$ cat config.mk
export PLATFORM = asap7
export DESIGN_NAME = mem_stage
export DESIGN_NICKNAME = d
export VERILOG_FILES = /design/src/rtl/mem_stage.sv
export SDC_FILE = /design/constraint.sdc
export NUM_CORES = 1
export LEC_CHECK = 0
export ABC_AREA = 1
export BUFFER_PORTS_ARGS = -buffer_cell BUFx2_ASAP7_75t_R
export CORE_MARGIN = 1
export CORE_UTILIZATION = 54
export CORNER = BC
export CTS_CLUSTER_SIZE = 16
export DETAILED_ROUTE_END_ITERATION = 6
export PLACE_DENSITY_LB_ADDON = 0.2
export SYNTH_ARGS = -nofsm -noshare
export SYNTH_HDL_FRONTEND = slang
export SYNTH_SLANG_ARGS = --single-unit
$ cat constraint.sdc
# times in ps, capacitances in fF
create_clock -name clk -period 363 [get_ports clk]
set_input_delay 72.6 -clock clk [delete_from_list [all_inputs] [get_ports clk]]
set_output_delay 72.6 -clock clk [all_outputs]
set_load 5 [all_outputs]
$ cat src/rtl/mem_stage.sv
// Memory stage: req/ack data-memory access with lane steering and load extension.
// Optional misaligned-access trap enabled by defining MEM_STAGE_MISALIGN_TRAP_EN.
module mem_stage #(
    parameter int XLEN = 32
) (
    input  logic            clk,
    input  logic            rst,
    input  logic            valid_in,
    input  logic [4:0]      rd_addr_in,
    input  logic [XLEN-1:0] rd_in,
    input  logic            writeback_en_in,
    input  logic            mem_read_in,
    input  logic            mem_write_in,
    input  logic [1:0]      mem_size_in,
    input  logic            mem_unsigned_in,
    input  logic [XLEN-1:0] store_data_in,
    output logic            stall_out,
    output logic            dmem_req,
    output logic            dmem_we,
    output logic [XLEN-1:0] dmem_addr,
    output logic [XLEN-1:0] dmem_wdata,
    output logic [3:0]      dmem_wstrb,
    input  logic            dmem_ack,
    input  logic [XLEN-1:0] dmem_rdata,
    output logic            valid_out,
    output logic [4:0]      rd_addr_out,
    output logic [XLEN-1:0] rd_out,
    output logic            writeback_en_out,
    output logic            misalign_out
);

    localparam logic [0:0] S_IDLE = 1'b0;
    localparam logic [0:0] S_WAIT = 1'b1;

    logic [0:0]      state_q, state_d;
    logic            req_q, req_d;
    logic            we_q, we_d;
    logic [XLEN-1:0] addr_q, addr_d;
    logic [XLEN-1:0] wdata_q, wdata_d;
    logic [3:0]      wstrb_q, wstrb_d;
    logic [XLEN-1:0] ea_q, ea_d;
    logic [1:0]      size_q, size_d;
    logic            uns_q, uns_d;
    logic            ld_q, ld_d;
    logic [4:0]      rda_q, rda_d;
    logic            wb_q, wb_d;
    logic            vout_q, vout_d;
    logic [4:0]      rdao_q, rdao_d;
    logic [XLEN-1:0] rdo_q, rdo_d;
    logic            wbo_q, wbo_d;

    logic            is_mem;
    logic            trap;
    logic            start;
    logic            in_wait;
    logic [XLEN-1:0] st_wdata;
    logic [3:0]      st_wstrb;
    logic [7:0]      ld_byte;
    logic [15:0]     ld_half;
    logic [XLEN-1:0] ld_val;

    assign is_mem  = valid_in & (mem_read_in | mem_write_in);
    assign in_wait = (state_q == S_WAIT);

`ifdef MEM_STAGE_MISALIGN_TRAP_EN
    logic mis_q, mis_d;
    assign trap = is_mem &
                  (((mem_size_in == 2'b01) & rd_in[0]) |
                   (mem_size_in[1] & (|rd_in[1:0])));
    assign misalign_out = mis_q;
`else
    assign trap = 1'b0;
    assign misalign_out = 1'b0;
`endif

    assign start     = (state_q == S_IDLE) & is_mem & ~trap;
    assign stall_out = start | (in_wait & ~dmem_ack);

    // Store data is replicated across lanes; strobes pick the live bytes.
    always_comb begin
        st_wdata = store_data_in;
        st_wstrb = 4'b1111;
        unique case (1'b1)
            (mem_size_in == 2'b00): begin
                st_wdata = {4{store_data_in[7:0]}};
                st_wstrb = 4'b0001 << rd_in[1:0];
            end
            (mem_size_in == 2'b01): begin
                st_wdata = {2{store_data_in[15:0]}};
                st_wstrb = rd_in[1] ? 4'b1100 : 4'b0011;
            end
            default: begin
                st_wdata = store_data_in;
                st_wstrb = 4'b1111;
            end
        endcase
    end

    always_comb begin
        ld_byte = dmem_rdata[7:0];
        unique case (ea_q[1:0])
            2'b00:   ld_byte = dmem_rdata[7:0];
            2'b01:   ld_byte = dmem_rdata[15:8];
            2'b10:   ld_byte = dmem_rdata[23:16];
            default: ld_byte = dmem_rdata[31:24];
        endcase
        ld_half = ea_q[1] ? dmem_rdata[31:16] : dmem_rdata[15:0];
        ld_val  = dmem_rdata;
        unique case (1'b1)
            (size_q == 2'b00):
                ld_val = {{24{~uns_q & ld_byte[7]}}, ld_byte};
            (size_q == 2'b01):
                ld_val = {{16{~uns_q & ld_half[15]}}, ld_half};
            default:
                ld_val = dmem_rdata;
        endcase
    end

    always_comb begin
        state_d = state_q;
        req_d   = req_q;
        we_d    = we_q;
        addr_d  = addr_q;
        wdata_d = wdata_q;
        wstrb_d = wstrb_q;
        ea_d    = ea_q;
        size_d  = size_q;
        uns_d   = uns_q;
        ld_d    = ld_q;
        rda_d   = rda_q;
        wb_d    = wb_q;
        vout_d  = 1'b0;
        rdao_d  = '0;
        rdo_d   = '0;
        wbo_d   = 1'b0;
`ifdef MEM_STAGE_MISALIGN_TRAP_EN
        mis_d   = 1'b0;
`endif
        unique case (state_q)
            S_IDLE: begin
                if (start) begin
                    state_d = S_WAIT;
                    req_d   = 1'b1;
                    we_d    = mem_write_in & ~mem_read_in;
                    addr_d  = {rd_in[XLEN-1:2], 2'b00};
                    wdata_d = st_wdata;
                    wstrb_d = st_wstrb;
                    ea_d    = rd_in;
                    size_d  = mem_size_in;
                    uns_d   = mem_unsigned_in;
                    ld_d    = mem_read_in;
                    rda_d   = rd_addr_in;
                    wb_d    = writeback_en_in;
`ifdef MEM_STAGE_MISALIGN_TRAP_EN
                end else if (trap) begin
                    vout_d  = 1'b1;
                    rdao_d  = rd_addr_in;
                    rdo_d   = rd_in;
                    mis_d   = 1'b1;
`endif
                end else if (valid_in) begin
                    vout_d  = 1'b1;
                    rdao_d  = rd_addr_in;
                    rdo_d   = rd_in;
                    wbo_d   = writeback_en_in;
                end
            end
            S_WAIT: begin
                if (dmem_ack) begin
                    state_d = S_IDLE;
                    req_d   = 1'b0;
                    vout_d  = 1'b1;
                    rdao_d  = rda_q;
                    rdo_d   = ld_q ? ld_val : ea_q;
                    wbo_d   = ld_q & wb_q;
                end
            end
            default: state_d = S_IDLE;
        endcase
    end

    always_ff @(posedge clk or posedge rst) begin
        if (rst) begin
            state_q <= S_IDLE;
            req_q   <= 1'b0;
            we_q    <= 1'b0;
            addr_q  <= '0;
            wdata_q <= '0;
            wstrb_q <= '0;
            ea_q    <= '0;
            size_q  <= '0;
            uns_q   <= 1'b0;
            ld_q    <= 1'b0;
            rda_q   <= '0;
            wb_q    <= 1'b0;
            vout_q  <= 1'b0;
            rdao_q  <= '0;
            rdo_q   <= '0;
            wbo_q   <= 1'b0;
        end else begin
            state_q <= state_d;
            req_q   <= req_d;
            we_q    <= we_d;
            addr_q  <= addr_d;
            wdata_q <= wdata_d;
            wstrb_q <= wstrb_d;
            ea_q    <= ea_d;
            size_q  <= size_d;
            uns_q   <= uns_d;
            ld_q    <= ld_d;
            rda_q   <= rda_d;
            wb_q    <= wb_d;
            vout_q  <= vout_d;
            rdao_q  <= rdao_d;
            rdo_q   <= rdo_d;
            wbo_q   <= wbo_d;
        end
    end

`ifdef MEM_STAGE_MISALIGN_TRAP_EN
    always_ff @(posedge clk or posedge rst) begin
        if (rst) begin
            mis_q <= 1'b0;
        end else begin
            mis_q <= mis_d;
        end
    end
`endif

    assign dmem_req         = req_q;
    assign dmem_we          = we_q;
    assign dmem_addr        = addr_q;
    assign dmem_wdata       = wdata_q;
    assign dmem_wstrb       = wstrb_q;
    assign valid_out        = vout_q;
    assign rd_addr_out      = rdao_q;
    assign rd_out           = rdo_q;
    assign writeback_en_out = wbo_q;

endmodule

==> metrics <==
CTS clock-pin slew for the worst setup and hold paths between 10 and 15 ps; critical path endpoint stall_out; critical path type reg2out; Pleak 0.0554 uW; Startpoint Class register; Hold Buf Count CTS 0; Clock Sink Count 120; largest net degree at the start of global routing 110; CP arrival 200 ps; Tot GR Track Use 11.0%; Layout area overhead 24.7%; core area ~180 sq um; drc violations 0; P_int 1170 uW; outcome complete, no violations; Final #Nets 1,160; Initial Utilization a little under three fifths; clock latency on the worst-skew pair 61 ps; dpl hpwl 1640 um; Top-Level Pins 222; Placed Area about 120 sq um; crit-path max FO 4; CTS resizes 0; CTS Buffer Depth 2; maximum vdd ir drop 4.83 mV; min-delay worst type in2reg; Critical R2R Launch ea_q[1]; filler instances 1,027; antenna viol nets, final 0; count of final setup violators 0; vias in the first global route 7,033; finished layout cell area 124 sq um; drt via density around 6.4; gr ovfl total 0; Seq pwr share 31.5%; syn avg cell area between 0.1 and 0.15 sq um; clock skew 4.03 ps; RSZ-0062 raised after global routing no; Max H-tree Level 4; Num CTS Buffers 17; Net Sw Frac 40.2%; 1st-pass router iterations 2; Die X 15.6 um; fmax between 3000 and 4000 MHz; Gate Count Post-Synth 755; Die Area 243 sq um; RR Endpoint rd_out[26]; number of port buffers 218; Placement Rows a little under 50; Routability Congestion 0.581; WL/cell 1.91 um; setup_tns 0 ps; TritonCTS clock tree done; worst r2r path cells 7; ratio of cells with drive above 1 in the final layout 26.6%; # Post-CTS Setup Buffers 0; post-synthesis cell type count 25; Slew headroom between 40% and 50%; first-pass GRT wire length 3430 um; period utilization 75.0%; Iteration-0 DRC Markers 158; Critical Path Source in_wait; Slew @ Worst Pin approximately 180 ps; Die Ht 15.6 um; Fin. Hold Viols 0; via count 7,445; pwr dens 15,800 nW/um^2; Root Buffer BUFx4; fin crit period around 270 ps; CP endpoint kind output pin; ant diodes 0; WL final 2210 um; Post-Syn Area 99.5 sq um; synth warn 1; clock network power share 28.8%; Yosys reg bits 120; FF-to-FF setup slack 105 ps; max cap viols 0; combinational share of power a little under 40%; fin. max-slew vios 0; FF+latch area 45.5 sq um; Psw 786 uW; CP Data Required Time 290 ps; Multi-input gate area 41.5 sq um; Seq/Total Area, Yosys between 40 and 50%
## power by group through the flow
stage | clock network, uW | registers [uW] | logic [uW]
after floorplan | 0 | 618 | 634
after global placement | 0 | 624 | 769
final | 563 | 617 | 775
after global routing | 582 | 621 | 805
after detailed placement | 0 | 623 | 774
after CTS | 566 | 616 | 776
## critical path, stage by stage, from the launching register on
cell	delay, ps
DFFASRHQNx1	54
NAND2x1	24
NOR2x2	13
INVx1	13
OAI21x1	11
BUFx2	21
## routing by layer
layer / GRT usage, % / wire length, um
M2: 23.8 / 732
M3: 21.2 / 1040
M4: 4.48 / 293
M5: 5.03 / 147
M6: 0 / 0
M7: 0 / 0
## flip-flops by register name (all words and copies together) (netlist names)
register          count
dmem_req              1
valid_out             1
in_wait               1
ea_q                 32
size_q                2
rda_q                 5
wb_q                  1
rd_addr_out           5
ld_q                  1
writeback_en_out      1
rd_out               32
dmem_wstrb            4
dmem_wdata           32
dmem_we               1
uns_q                 1
## logic make-up (layout without fill, tap and decap cells)
kind of cell / after synthesis / in the layout / synth area share [%]
other: 2 / 123 / 0.0879
AO/OA/AOI/OAI: 236 / 236 / 25.0
buffers and inverters: 228 / 414 / 12.6
AND/OR/NAND/NOR: 169 / 169 / 16.6
flip-flops: 120 / 120 / 45.7
## cell usage in the layout, fill, tap and decap left out, types with 9 or more instances in the layout
cell	count
NOR2x1	72
NAND2x1	59
AO21x1	128
AND2x2	9
TIEHIx1	120
BUFx10	16
NOR3x1	22
INVx1	152
BUFx2	218
AOI21x1	10
DFFASRHQNx1	120
AOI22x1	24
OAI21x1	40
## final cells by class
type | instances | area share, %
tie cells | 123 | 4.34
clock buffers | 20 | 3.23
clock inverters | 12 | 0.881
multi-input cells | 405 | 33.5
inverters | 154 | 5.49
flip-flops and latches | 120 | 36.7
well taps | 98 | 2.30
repair buffers | 228 | 13.7
## worst min-delay path by stage
stage	start	end	slack (ps)	depth (start not counted)
finish	dmem_ack	in_wait	19	2
floorplan	dmem_wdata[24]	dmem_wdata[24]	38	1
CTS	dmem_ack	in_wait	18	2
global placement	dmem_wdata[29]	dmem_wdata[29]	40	1
global route	dmem_ack	in_wait	17	2
detailed placement	dmem_wdata[31]	dmem_wdata[31]	39	1
## stage by stage
stage / instances / setup slack, ps / total power (uW) / hold WS (ps) / utilization [%]
2_1_floorplan: 876 / 67.9 / 1250 / 38.3 / -
3_3_place_gp: 1128 / 106 / 1390 / 40.0 / 66.6
3_5_place_dp: 1128 / 97.3 / 1400 / 39.3 / 66.6
4_1_cts: 1160 / 89.9 / 1960 / 17.9 / 69.5
5_1_grt: 1160 / 82.4 / 2010 / 16.7 / 69.5
6_report: 1160 / 90.8 / 1950 / 19.4 / 69.5
## cell usage after synthesis (all sizes together)
library cell  instances  share of area (%)
BUF                  74                5.7
AO32                  7               0.82
OA21                  8               0.82
AND2                  9               0.79
TIEHI                 1              0.044
AOI211                3               0.53
NAND2                61                5.5
OAI22                 6               0.88
AO21                128                 11
OAI21                40                4.7
AO22                  8                1.1
AO221                 2               0.29
INV                 154                6.8
AOI22                24                3.5
DFFASRHQN           120                 46
TIELO                 1              0.044
AND3                  3               0.26
NOR2                 74                6.6
AOI21                10                1.2
NOR3                 22                3.5
Note: power is estimated with default switching activity, not from simulation.
